<file path="config.mk">
export PLATFORM = asap7
export DESIGN_NAME = ysyx_22040237_wbu
export DESIGN_NICKNAME = d
export VERILOG_FILES = /design/src/rtl/ysyx_22040237_wbu.sv
export SDC_FILE = /design/constraint.sdc
export NUM_CORES = 2
export LEC_CHECK = 0
export BUFFER_PORTS_ARGS = -buffer_cell BUFx2_ASAP7_75t_R
export CORE_MARGIN = 1
export CORE_UTILIZATION = 55
export CORNER = TC
export CTS_CLUSTER_SIZE = 25
export DETAILED_ROUTE_END_ITERATION = 8
export PLACE_DENSITY = 0.74
export SETUP_SLACK_MARGIN = 15.0
export SLEW_MARGIN = 10
export SYNTH_ARGS = -nofsm -noshare
export SYNTH_HDL_FRONTEND = slang
export SYNTH_SLANG_ARGS = --single-unit
</file>
<file path="constraint.sdc">
# times in ps, capacitances in fF
create_clock -name clk -period 470 [get_ports clk]
set_input_delay 23.5 -clock clk [delete_from_list [all_inputs] [get_ports clk]]
set_output_delay 23.5 -clock clk [all_outputs]
set_load 5 [all_outputs]
</file>
<file path="src/rtl/ysyx_22040237_wbu.sv">
// Writeback/commit unit: GPR file, PC, retired counter and RUN/HALT control.
// Latency: commit effects visible one cycle after the committing edge; reads are combinational.
// Backpressure: none; a commit is always accepted in RUN and ignored in HALT.
//
// Ports:
//   clk, rst            clock and synchronous active-low reset
//   commit_valid        instruction completes this cycle
//   rd_wen/addr/data    GPR write request from execute
//   jump_en/pc_jump_addr  next-PC selection
//   inst_ebreak         clean halt, a0 captured as halt_code
//   invalid_inst        abort halt, halt_code forced to -1
//   rs1/rs2_addr/data   combinational GPR read ports for decode
//   pc, halted, halt_abort, halt_code, retired  registered status
module ysyx_22040237_wbu #(
  parameter int              XLEN     = 64,
  parameter logic [XLEN-1:0] RESET_PC = 64'h8000_0000,
  parameter int              PC_STEP  = 4
) (
  input  logic            clk,
  input  logic            rst,
  input  logic            commit_valid,
  input  logic            rd_wen,
  input  logic [4:0]      rd_addr,
  input  logic [XLEN-1:0] rd_data,
  input  logic            jump_en,
  input  logic [XLEN-1:0] pc_jump_addr,
  input  logic            inst_ebreak,
  input  logic            invalid_inst,
  input  logic [4:0]      rs1_addr,
  input  logic [4:0]      rs2_addr,
  output logic [XLEN-1:0] rs1_data,
  output logic [XLEN-1:0] rs2_data,
  output logic [XLEN-1:0] pc,
  output logic            halted,
  output logic            halt_abort,
  output logic [XLEN-1:0] halt_code,
  output logic [XLEN-1:0] retired
);

  typedef enum logic {
    RUN  = 1'b0,
    HALT = 1'b1
  } state_t;

  localparam logic [XLEN-1:0] STEP = XLEN'(PC_STEP);
  localparam logic [XLEN-1:0] ONE  = XLEN'(1);

  state_t          state;
  logic [XLEN-1:0] gpr [0:31];

  // Entry 0 is reset to zero and never written, but the explicit mux keeps
  // x0 reading zero independent of array contents.
  assign rs1_data = (rs1_addr == 5'd0) ? '0 : gpr[rs1_addr];
  assign rs2_data = (rs2_addr == 5'd0) ? '0 : gpr[rs2_addr];

  assign halted = (state == HALT);

  always_ff @(posedge clk) begin
    if (!rst) begin
      state      <= RUN;
      pc         <= RESET_PC;
      halt_abort <= 1'b0;
      halt_code  <= '0;
      retired    <= '0;
      for (int i = 0; i < 32; i++) begin
        gpr[i] <= '0;
      end
    end else if (state == RUN && commit_valid) begin
      if (invalid_inst) begin
        // Abort wins over ebreak: pc stays on the faulting instruction and
        // the instruction is not counted as retired.
        state      <= HALT;
        halt_abort <= 1'b1;
        halt_code  <= '1;
      end else if (inst_ebreak) begin
        // a0 is sampled before the edge; the GPR write is suppressed anyway.
        state      <= HALT;
        halt_abort <= 1'b0;
        halt_code  <= gpr[10];
        retired    <= retired + ONE;
      end else begin
        if (rd_wen && rd_addr != 5'd0) begin
          gpr[rd_addr] <= rd_data;
        end
        pc      <= jump_en ? pc_jump_addr : pc + STEP;
        retired <= retired + ONE;
      end
    end
  end

endmodule

</file>
<file path="asap7_excerpts/config.mk">
# From asap7/config.mk (excerpt)
# A value set with ?= is a default, which the design's own settings replace.
export DONT_USE_CELLS          = *x1p*_ASAP7* *xp*_ASAP7*
export DONT_USE_CELLS          += SDF* ICG*
export PLACE_DENSITY ?= 0.60
export MIN_ROUTING_LAYER       ?= M2
export MIN_CLK_ROUTING_LAYER   ?= M4
export MAX_ROUTING_LAYER       ?= M7
</file>
<file path="asap7_excerpts/tech.lef">
# From asap7/lef/asap7_tech_1x_201209.lef (excerpt)
LAYER M2
  TYPE ROUTING ;
  DIRECTION HORIZONTAL ;
  WIDTH 0.018 ;
  PITCH 0.045 0.036 ;
END M2
LAYER M3
  TYPE ROUTING ;
  DIRECTION VERTICAL ;
  PITCH 0.036 ;
  WIDTH 0.018 ;
END M3
LAYER M4
  TYPE ROUTING ;
  DIRECTION HORIZONTAL ;
  PITCH 0.048 ;
  WIDTH 0.024 ;
END M4
LAYER M5
  TYPE ROUTING ;
  DIRECTION VERTICAL ;
  PITCH 0.048 ;
  WIDTH 0.024 ;
END M5
LAYER M6
  TYPE ROUTING ;
  DIRECTION HORIZONTAL ;
  PITCH 0.064 ;
  WIDTH 0.032 ;
END M6
LAYER M7
  TYPE ROUTING ;
  DIRECTION VERTICAL ;
  PITCH 0.064 ;
  WIDTH 0.032 ;
  TYPE ROUTING ;
  DIRECTION VERTICAL ;
END M7
# From asap7/lef/asap7sc7p5t_28_R_1x_220121a.lef (excerpt)
SITE asap7sc7p5t
  CLASS CORE ;
  SIZE 0.054 BY 0.270 ;
END asap7sc7p5t
</file>
<file path="asap7_excerpts/setRC.tcl">
# From asap7/setRC.tcl (excerpt)
# kohm/um and fF/um, for estimates until the routed wires are extracted.
set_layer_rc -layer M2 -resistance 4.62311E-02 -capacitance 1.84542E-01
set_layer_rc -layer M3 -resistance 3.63251E-02 -capacitance 1.53955E-01
set_layer_rc -layer M4 -resistance 2.03083E-02 -capacitance 1.89434E-01
set_layer_rc -layer M5 -resistance 1.93005E-02 -capacitance 1.71593E-01
set_layer_rc -layer M6 -resistance 1.18619E-02 -capacitance 1.76146E-01
set_layer_rc -layer M7 -resistance 1.25311E-02 -capacitance 1.47030E-01
set_wire_rc -signal -resistance 3.23151E-02 -capacitance 1.73323E-01
set_wire_rc -clock -resistance 5.13971E-02 -capacitance 1.44549E-01
</file>
<file path="asap7_excerpts/cells.lib">
/* Parts of the Liberty data used for synthesis and timing (excerpt, values as in the source).
   Cells: for some kinds of gate, the type with the most instances after synthesis. Some cells of
   the worst setup path after synthesis are included. Delay tables are given for some arcs of that
   path, cut to the rows and columns near its slews and loads. Of an arc's conditions, only those
   that set its delay on the path are kept. Further tables are examples, with their first few index
   points only. Units and nominal conditions, the same in each file, are given once. Other cells,
   attributes and tables are omitted. */
/* asap7/lib/NLDM/asap7sc7p5t_AO_RVT_TT_nldm_211120.lib.gz */
library (asap7sc7p5t_AO_RVT_TT_nldm_211120) {
  delay_model : table_lookup;
  capacitive_load_unit (1,ff);
  leakage_power_unit : "1pW";
  time_unit : "1ps";
  voltage_unit : "1V";
  nom_temperature : 25;
  nom_voltage : 0.7;
  operating_conditions (PVT_0P7V_25C) {
    process : 1;
    temperature : 25;
    voltage : 0.7;
  }
  lu_table_template (delay_template_7x7_x1) {
    variable_1 : input_net_transition;
    variable_2 : total_output_net_capacitance;
  }
  power_lut_template (power_template_7x7_x1) {
    variable_1 : input_transition_time;
    variable_2 : total_output_net_capacitance;
  }
  cell (AO21x1_ASAP7_75t_R) {
    area : 0.08748;
    leakage_power () {
      value : 121.333;
    }
    pin (Y) {
      direction : output;
      function : "(A1 * A2) + (B)";
      max_capacitance : 46.08;
      internal_power () {
        related_pin : "B";
        when : "(!A1 * !A2)";
        rise_power (power_template_7x7_x1) {
          index_1 ("5, 10");
          index_2 ("0.72, 1.44, 2.88");
          values ( \
            "0.101072, 0.105126, 0.108445", \
            "0.096912, 0.100737, 0.104178" \
          );
        }
      }
    }
    pin (A1) {
      direction : input;
      capacitance : 0.556025;
    }
    pin (A2) {
      direction : input;
      capacitance : 0.57002;
    }
    pin (B) {
      direction : input;
      capacitance : 0.570737;
    }
  }
  cell (AO22x2_ASAP7_75t_R) {
    area : 0.1458;
    pin (Y) {
      direction : output;
      function : "(A1 * A2) + (B1 * B2)";
      max_capacitance : 92.16;
      timing () {
        related_pin : "B1";
        timing_sense : positive_unate;
        timing_type : combinational;
        when : "(!A1 * A2 * B2)";
        cell_rise (delay_template_7x7_x1) {
          index_1 ("10, 20");
          index_2 ("1.44, 2.88");
          values ( \
            "22.4769, 26.2704", \
            "24.7333, 28.515" \
          );
        }
      }
    }
    pin (A1) {
      direction : input;
      capacitance : 0.510194;
    }
    pin (A2) {
      direction : input;
      capacitance : 0.558678;
    }
    pin (B1) {
      direction : input;
      capacitance : 0.546109;
    }
    pin (B2) {
      direction : input;
      capacitance : 0.584891;
    }
  }
}
/* asap7/lib/NLDM/asap7sc7p5t_INVBUF_RVT_TT_nldm_220122.lib.gz */
library (asap7sc7p5t_INVBUF_RVT_TT_nldm_211120) {
  lu_table_template (delay_template_7x7_x1) {
    variable_1 : input_net_transition;
    variable_2 : total_output_net_capacitance;
  }
  cell (BUFx3_ASAP7_75t_R) {
    area : 0.08748;
    pin (Y) {
      direction : output;
      function : "A";
      max_capacitance : 92.16;
      timing () {
        related_pin : "A";
        timing_sense : positive_unate;
        timing_type : combinational;
        cell_fall (delay_template_7x7_x1) {
          index_1 ("10, 20");
          index_2 ("1.44, 2.88, 5.76");
          values ( \
            "18.3329, 20.5664, 24.3236", \
            "22.0225, 24.2364, 27.9728" \
          );
        }
      }
    }
    pin (A) {
      direction : input;
      capacitance : 0.62959;
    }
  }
  cell (INVx1_ASAP7_75t_R) {
    area : 0.04374;
    leakage_power () {
      value : 51.1588;
    }
    pin (Y) {
      direction : output;
      function : "!A";
      max_capacitance : 46.08;
    }
    pin (A) {
      direction : input;
      capacitance : 0.619928;
    }
  }
}
/* asap7/lib/NLDM/asap7sc7p5t_SEQ_RVT_TT_nldm_220123.lib */
library (asap7sc7p5t_SEQ_RVT_TT_nldm_220123) {
  lu_table_template (delay_template_7x7) {
    variable_1 : input_net_transition;
    variable_2 : total_output_net_capacitance;
  }
  power_lut_template (passive_power_template_7x1) {
    variable_1 : input_transition_time;
  }
  cell (DFFHQNx1_ASAP7_75t_R) {
    area : 0.2916;
    leakage_power () {
      value : 229.737;
    }
    pin (QN) {
      direction : output;
      function : "IQN";
      max_capacitance : 46.08;
      timing () {
        related_pin : "CLK";
        timing_sense : non_unate;
        timing_type : rising_edge;
        cell_fall (delay_template_7x7) {
          index_1 ("5, 10");
          index_2 ("2.88, 5.76, 11.52");
          values ( \
            "58.9449, 71.3712, 92.0028", \
            "60.6831, 73.1098, 93.7363" \
          );
        }
      }
    }
    pin (CLK) {
      direction : input;
      capacitance : 0.474736;
      internal_power () {
        when : "(!D * !QN)";
        fall_power (passive_power_template_7x1) {
          index_1 ("5, 10, 20");
          values ( \
            "0.573837, 0.570405, 0.564506" \
          );
        }
      }
    }
    pin (D) {
      direction : input;
      capacitance : 0.558822;
    }
    ff (IQN,IQNN) {
      clocked_on : "CLK";
      next_state : "!D";
    }
  }
}
/* asap7/lib/NLDM/asap7sc7p5t_SIMPLE_RVT_TT_nldm_211120.lib.gz */
library (asap7sc7p5t_SIMPLE_RVT_TT_nldm_211120) {
  lu_table_template (delay_template_7x7_x1) {
    variable_1 : input_net_transition;
    variable_2 : total_output_net_capacitance;
  }
  cell (AND3x1_ASAP7_75t_R) {
    area : 0.08748;
    leakage_power () {
      value : 100.76;
    }
    pin (Y) {
      direction : output;
      function : "(A * B * C)";
      max_capacitance : 46.08;
    }
    pin (A) {
      direction : input;
      capacitance : 0.589755;
    }
    pin (B) {
      direction : input;
      capacitance : 0.553015;
    }
    pin (C) {
      direction : input;
      capacitance : 0.55229;
    }
  }
  cell (OR4x1_ASAP7_75t_R) {
    area : 0.10206;
    pin (Y) {
      direction : output;
      function : "(A) + (B) + (C) + (D)";
      max_capacitance : 46.08;
      timing () {
        related_pin : "A";
        timing_sense : positive_unate;
        timing_type : combinational;
        cell_fall (delay_template_7x7_x1) {
          index_1 ("10, 20, 40");
          index_2 ("0.72, 1.44, 2.88");
          values ( \
            "32.5444, 36.6141, 43.2247", \
            "34.8746, 38.9533, 45.5377", \
            "40.6072, 44.657, 51.1899" \
          );
        }
      }
    }
    pin (A) {
      direction : input;
      capacitance : 0.596175;
    }
    pin (B) {
      direction : input;
      capacitance : 0.551855;
    }
    pin (C) {
      direction : input;
      capacitance : 0.547777;
    }
    pin (D) {
      direction : input;
      capacitance : 0.567232;
    }
  }
}
</file>
* Yosys cells after proc, flatten, opt, wreduce, memory -nomap -nowiden
Memory sizes are Yosys's and may differ from the RTL's. Cells that the tools add are included.
Storage, ports and cells: register bits after elaboration 194, bits in latches 0, bits in writable memories 2048, ROM bits 0, input port bits 150, output and inout port bits 322, word-level logic and storage cells 40, memories kept 1
Cells by class: add/sub/neg operators 2, $mul 0, divide/modulo/power cells 0, order comparisons 0, equality and inequality tests 0, shift-type cells 0, mux-type cells 19, bitwise gates (word level) 3, reductions and logical operators 10
Memories:
- gpr | words 32, width 64, read ports 3, clocked after memory_dff 0, write ports 32, line 49 | logic [XLEN-1:0] gpr [0:31];
Operators by type and width (count):
- $mux 64 | 6
- $add 64x1->64 const B | 1
- $add 64x3->64 const B | 1
- $reduce_or 64->1 | 1
- $mux 1 | 12
- $logic_not 5->1 | 2
- $mux 5 | 1
- $reduce_bool 5->1 | 1
- $reduce_and 2->1 | 2
- $not 1->1 | 3
- $reduce_and 3->1 | 1
- $logic_and 1x1->1 | 2
- $reduce_bool 2->1 | 1

* Longest topological paths before layout
depth after elaboration 10, mapped depth 10, gate-level depth less buffers 6

* Worst setup path before layout
Ideal clock, no wire load.
path kind flip-flop to flip-flop, start point reg pc[21], end point reg pc[54], library setup time 18.4 ps, arrival 336.8 ps, required time 451.6 ps, setup slack 114.8 ps, stages on the path, launching flop included 8, path buffers 1, clock period less this slack 355.2 ps, cells stage by stage DFFHQNx1 OR5x1 OR4x2 OR4x1 BUFx3 OR5x1 OAI21x1 AO22x2
On the way: longest elaborated chain between the ends 2
RTL lines:
- start, declared | line 33 | output logic [XLEN-1:0] pc,
- start signal, assigned | line 85 | pc <= jump_en ? pc_jump_addr : pc + STEP;
- $add 64x3->64 | line 85
- $mux 64 | line 85
No other way between the ends. A chain may end at the register's enable or synchronous reset.

* Worst setup path in the final report
start point in rs2_addr[0], end point out rs2_data[47]
On the way: longest elaborated chain between the ends 2, elaborated cells between the ends (all ways) 3, those cells by class mux: 1; reduce/logical: 1; memory: 1
RTL lines:
- start, declared | line 30 | input logic [4:0] rs2_addr,
- $mem_v2 32x64 / $logic_not 5->1 (equally long branches)
- $mux 64 * | line 54 | assign rs2_data = (rs2_addr == 5'd0) ? '0 : gpr[rs2_addr];
- end, declared | line 32 | output logic [XLEN-1:0] rs2_data,
Every way passes the cells marked *; elsewhere a longest branch is shown, timed or not.

* Use of the excerpt's cells after synthesis
Cells by type:
- AO21x1 | count 2767, total area 242.057 sq um
- AND3x1 | count 2219, total area 194.118 sq um
- INVx1 | count 2210, total area 96.665 sq um
- DFFHQNx1 | count 2178, total area 635.105 sq um
- OR4x1 | count 115, total area 11.737 sq um
- BUFx3 | count 33, total area 2.887 sq um
- AO22x2 | count 1, total area 0.146 sq um
- types not in the excerpt (29) | count 7190, total area 681.221 sq um
- all cells | count 16713, total area 1863.936 sq um

* Worst setup path after synthesis, arc by arc
Ideal clock, no wire load.
Start of the path: path kind flip-flop to flip-flop, clock arrival at the launching flip-flop 0.0 ps
Arc by arc:
- DFFHQNx1 | pins CLK to QN, edges rise to fall, slew at the input 0.0 ps, fanout 8, load capacitance 4.81 fF, arc delay 65.5 ps, arrival at the output 65.5 ps
- OR5x1 | pins B to Y, edges fall to fall, slew at the input 47.1 ps, fanout 7, load capacitance 3.83 fF, arc delay 65.0 ps, arrival at the output 130.5 ps
- OR4x2 | pins D to Y, edges fall to fall, slew at the input 37.9 ps, fanout 7, load capacitance 4.78 fF, arc delay 61.0 ps, arrival at the output 191.4 ps
- OR4x1 | pins A to Y, edges fall to fall, slew at the input 29.2 ps, fanout 1, load capacitance 0.63 fF, arc delay 37.0 ps, arrival at the output 228.4 ps
- BUFx3 | pins A to Y, edges fall to fall, slew at the input 13.6 ps, fanout 8, load capacitance 5.52 fF, arc delay 25.3 ps, arrival at the output 253.8 ps
- OR5x1 | pins E to Y, edges fall to fall, slew at the input 17.0 ps, fanout 1, load capacitance 1.25 fF, arc delay 51.2 ps, arrival at the output 304.9 ps
- OAI21x1 | pins B to Y, edges fall to rise, slew at the input 20.4 ps, fanout 1, load capacitance 0.55 fF, arc delay 9.6 ps, arrival at the output 314.5 ps
- AO22x2 | pins B1 to Y, edges rise to rise, slew at the input 19.4 ps, fanout 1, load capacitance 0.56 fF, arc delay 22.3 ps, arrival at the output 336.8 ps
End of the path: arrival 336.8 ps, required time 451.6 ps, setup slack 114.8 ps

==> reports/summary.log <==
[outcome] status finished with violations
[outcome] failing checks max-slew violations, negative setup slack
[timing] slew of the pin with the lowest slew margin 425 ps
[routing] number of routed nets with antenna violations 0
[critical_path] type of the setup path with the least slack in2out
[die] Initial Util 55.2%
[routing] total length of routed M3 wires 29.7 mm
[timing] final worst path period share 109%
[finish] Layout area overhead 6.04%
[grt] first-pass GRT wire length 88.2 mm
[critical_path] startpoint of the most critical register-to-register path halted
[clocking] CTS Buf Count 122
[critical_path] R2R Path End gpr[1][48]
[grt] vias in the first global route 136k
[power_and_ir_drop] PD cells 6380 nW/um2
[critical_path] cell family with the largest share of critical-path delay compound AO/OA/AOI/OAI gates
[power_and_ir_drop] leakage 1960 nW
[critical_path] crit path from rs2_addr[0]
[critical_path] Crit. path cell count 8
[critical_path] buffers and inverters on the worst path 4
[routing] total M4 wirelength after detailed routing 12.9 mm
[routing] M2 routed wirelength after detailed routing 18.3 mm
[critical_path] critical path endpoint category primary output
[clocking] TritonCTS clock tree built
[die] Core Footprint 3380 um2
[die] # IOs 472
[yosys] number of nets produced by synthesis 16.9k
[critical_path] critical path capture point rs2_data[47]
[timing] final critical path time including I/O delays and setup 515 ps
[yosys] Post-Synthesis Cell Area 1860 um2
[routing] total wire length 63.7 mm
[critical_path] slowest library cell on the worst path OA211x2_ASAP7_75t_R
[routing] Via Count 166k
[yosys] ranking of synthesized cells by area DFFHQNx1_ASAP7_75t_R 34%, AO21x1_ASAP7_75t_R 13%, AND3x1_ASAP7_75t_R 10%
[placed_design] final weighted congestion in routability-driven placement 0.614
[finish] Post-Route Utilization 58.5%
[yosys] top cell type by total area after synthesis DFFHQNx1_ASAP7_75t_R
[power_and_ir_drop] Max rail drop VDD 5600 uV
[critical_path] logic depth of the worst register-to-register path 7
[timing] worst max-slew margin expressed relative to the limit -32.8%
[finish] Final Net Count 16.9k
[routing] drt initial violations 5428
[run] count of maximum capacitance violations 0
[critical_path] required time of the critical path 447 ps
[clocking] number of H-tree levels 3
[placed_design] buffers added on ports 471
[critical_path] chain of cells forming the critical path BUFx8 > BUFx6f > BUFx10 > OA211x2 > OR3x1 > AO33x2 > AO21x1 > BUFx2
[critical_path] maximum single-stage delay on the critical path 96 ps
[die] full die area 3630 um2
[grt] GRT Total Usage 19.9%
[routing] Vias/cell 9.46
[routing] DRC violations left 0
[timing] unrepaired setup endpoints after global routing true
[yosys] per-instance average area after synthesis 0.112 um2
[clocking] clk buf depth 4
[routing] uppermost routed layer M7
[finish] ratio of cells with drive above 1 in the final layout 25.6%
[placed_design] detailed-placement wirelength estimate 38.2 mm
[die] total number of placement rows 215
[clocking] clock root buffer BUFx16f_ASAP7_75t_R
[timing] number of hold-slack violations in the final timing report 0
[die] Die X-Extent 60.2 um
[grt] total gr overflow 0
[routing] DR WL/cell 3.64 um
[yosys] Seq cells post-synth 2178
[yosys] Distinct cells, synth 36
[yosys] count of yosys warnings during synthesis 1
[grt] pin count of the biggest net entering global routing 189
[finish] ANT cells 0
[min_path] Min-Delay Path Class in2reg
[placed_design] placed insts 16.6k
[yosys] share of synthesized area occupied by flip-flops and latches 34.1%
[critical_path] critical path arrival 491 ps
[critical_path] type of element launching the critical path primary input
[yosys] number of cells produced by synthesis 16.7k
[clocking] post-CTS clock slew at the launch and capture registers of the worst setup and hold paths 22 ps
[finish] count of non-filler cells in the finished layout 17.5k
[critical_path] worst reg-to-reg setup slack 21 ps
[routing] first-pass iteration count of the detailed router 6
[clocking] number of sinks driven by the clock tree 2178
[timing] Setup violations, final 15
[clocking] clock latency on the worst-skew pair 134 ps
[critical_path] CP Max Fanout 122
[min_path] launch point of the worst hold path rd_data[23]
[timing] least setup slack across all paths after layout -44.6 ps
[timing] maximum achievable frequency 1.94 GHz
[timing] max-slew violation count 268
[die] die extent in y 60.2 um
[yosys] area share of the largest cell type after synthesis 34.1%
[timing] clock tree skew after final layout 15.4 ps
[placed cells by master, fill, tap and decap left out, drive strengths merged, types with 58 or more instances in the layout]
cell	synthesis	final
AO21	2767	2767
INV	2210	2237
AND3	2219	2219
DFFHQN	2178	2178
BUF	1731	1872
NAND2	1842	1842
OA211	1655	1655
OR3	775	775
OA21	413	413
NOR2	164	164
AND2	158	158
AO221	157	157
OR4	117	117
AO33	66	66
OR2	58	58
[per-layer routing]
layer | track usage (%) | up-vias
M7 | 0.156 | -
M6 | 0.0489 | 12
M5 | 4.95 | 49
M4 | 8.46 | 1928
M3 | 39.7 | 18200
M2 | 44.4 | 88400
M1 | - | 57200
[registers in the layout, summed over array words and instances, names as in the netlist]
signal and cells:
retired 64, pc 64, gpr 1984, halt_code 64, halt_abort 1, halted 1
[metrics by stage]
stage                     hold WS [ps]  worst slack, ps  TNS [ps]  power, mW  area, um2
after detailed placement          59.4             32.0         0       7.42       1850
after CTS                        0.323             9.28         0       12.5       1970
after floorplan                   31.7              115         0       7.08       1860
after global routing              11.7             12.9         0       12.7       1980
after global placement            59.3             31.8         0       7.42       1850
final                             17.5            -44.6      -237       12.6       1980
[timing repair]
| item | 4_1_cts | 5_1_grt |
|---|---|---|
| pin swaps | 2 | 8 |
| setup endpoints to repair | 19 | 47 |
| setup buffers | 4 | 4 |
| hold buffers | 681 | 0 |
| hold endpoints to repair | 2127 | 0 |
| gates resized for setup | 33 | 15 |
| cloned | 0 | 4 |
[worst min-delay path by stage]
| stage | end | depth (start not counted) | slack, ps |
|---|---|---|---|
| detailed placement | pc[0] | 2 | 59 |
| global placement | pc[0] | 2 | 59 |
| global route | gpr[24][13] | 5 | 12 |
| CTS | gpr[27][13] | 5 | 0.3 |
| finish | gpr[29][23] | 5 | 18 |
| floorplan | gpr[1][63] | 1 | 32 |
[cells by family after synthesis]
kind of cell | after synthesis | share of synthesized area (%)
and+or+nand+nor | 5407 | 25.7
AOI/OAI and AO/OA | 5145 | 27.9
buffers and inverters | 3941 | 12.0
DFF | 2178 | 34.1
xor gates and xnor gates | 42 | 0.362
[final cells by class]
| cell class | count | area (um2) |
|---|---|---|
| repair buffers | 1680 | 151 |
| flip-flops and latches | 2178 | 635 |
| clock buffers | 192 | 66.2 |
| fillers | 18300 | 1400 |
| inverters | 2210 | 97.1 |
| multi-input cells | 10600 | 1010 |
| well taps | 647 | 18.9 |
| clock inverters | 28 | 2.64 |
[synthesized netlist by cell type]
cell	number
AND2x2_ASAP7_75t_R	154
AND2x4_ASAP7_75t_R	4
AND3x1_ASAP7_75t_R	2219
AND4x1_ASAP7_75t_R	12
AND5x1_ASAP7_75t_R	9
AND5x2_ASAP7_75t_R	3
AO21x1_ASAP7_75t_R	2767
AO221x1_ASAP7_75t_R	157
AO22x1_ASAP7_75t_R	8
AO22x2_ASAP7_75t_R	1
AO32x1_ASAP7_75t_R	18
AO33x2_ASAP7_75t_R	66
AOI211x1_ASAP7_75t_R	1
AOI21x1_ASAP7_75t_R	21
BUFx2_ASAP7_75t_R	1694
BUFx3_ASAP7_75t_R	33
BUFx4f_ASAP7_75t_R	2
BUFx6f_ASAP7_75t_R	2
DFFHQNx1_ASAP7_75t_R	2178
INVx1_ASAP7_75t_R	2210
NAND2x1_ASAP7_75t_R	1836
NAND2x2_ASAP7_75t_R	6
NOR2x1_ASAP7_75t_R	164
NOR3x1_ASAP7_75t_R	10
OA211x2_ASAP7_75t_R	1655
OA21x2_ASAP7_75t_R	413
OA31x2_ASAP7_75t_R	1
OAI21x1_ASAP7_75t_R	36
OAI22x1_ASAP7_75t_R	1
OR2x2_ASAP7_75t_R	58
OR3x1_ASAP7_75t_R	775
OR4x1_ASAP7_75t_R	115
OR4x2_ASAP7_75t_R	2
OR5x1_ASAP7_75t_R	40
XNOR2x1_ASAP7_75t_R	1
XNOR2x2_ASAP7_75t_R	41
[tightest hold or removal path, stage by stage]
cell,delay (ps)
BUFx2_ASAP7_75t_R,15
BUFx2_ASAP7_75t_R,17
BUFx2_ASAP7_75t_R,19
BUFx2_ASAP7_75t_R,48
AO21x1_ASAP7_75t_R,39
[where the power goes]
group,switching [mW],internal (mW)
Combinational,1.09,0.743
Sequential,0.0151,5.52
Clock,2.09,3.15
Total,3.20,9.42
No activity file was read; power rests on OpenSTA's default activity.
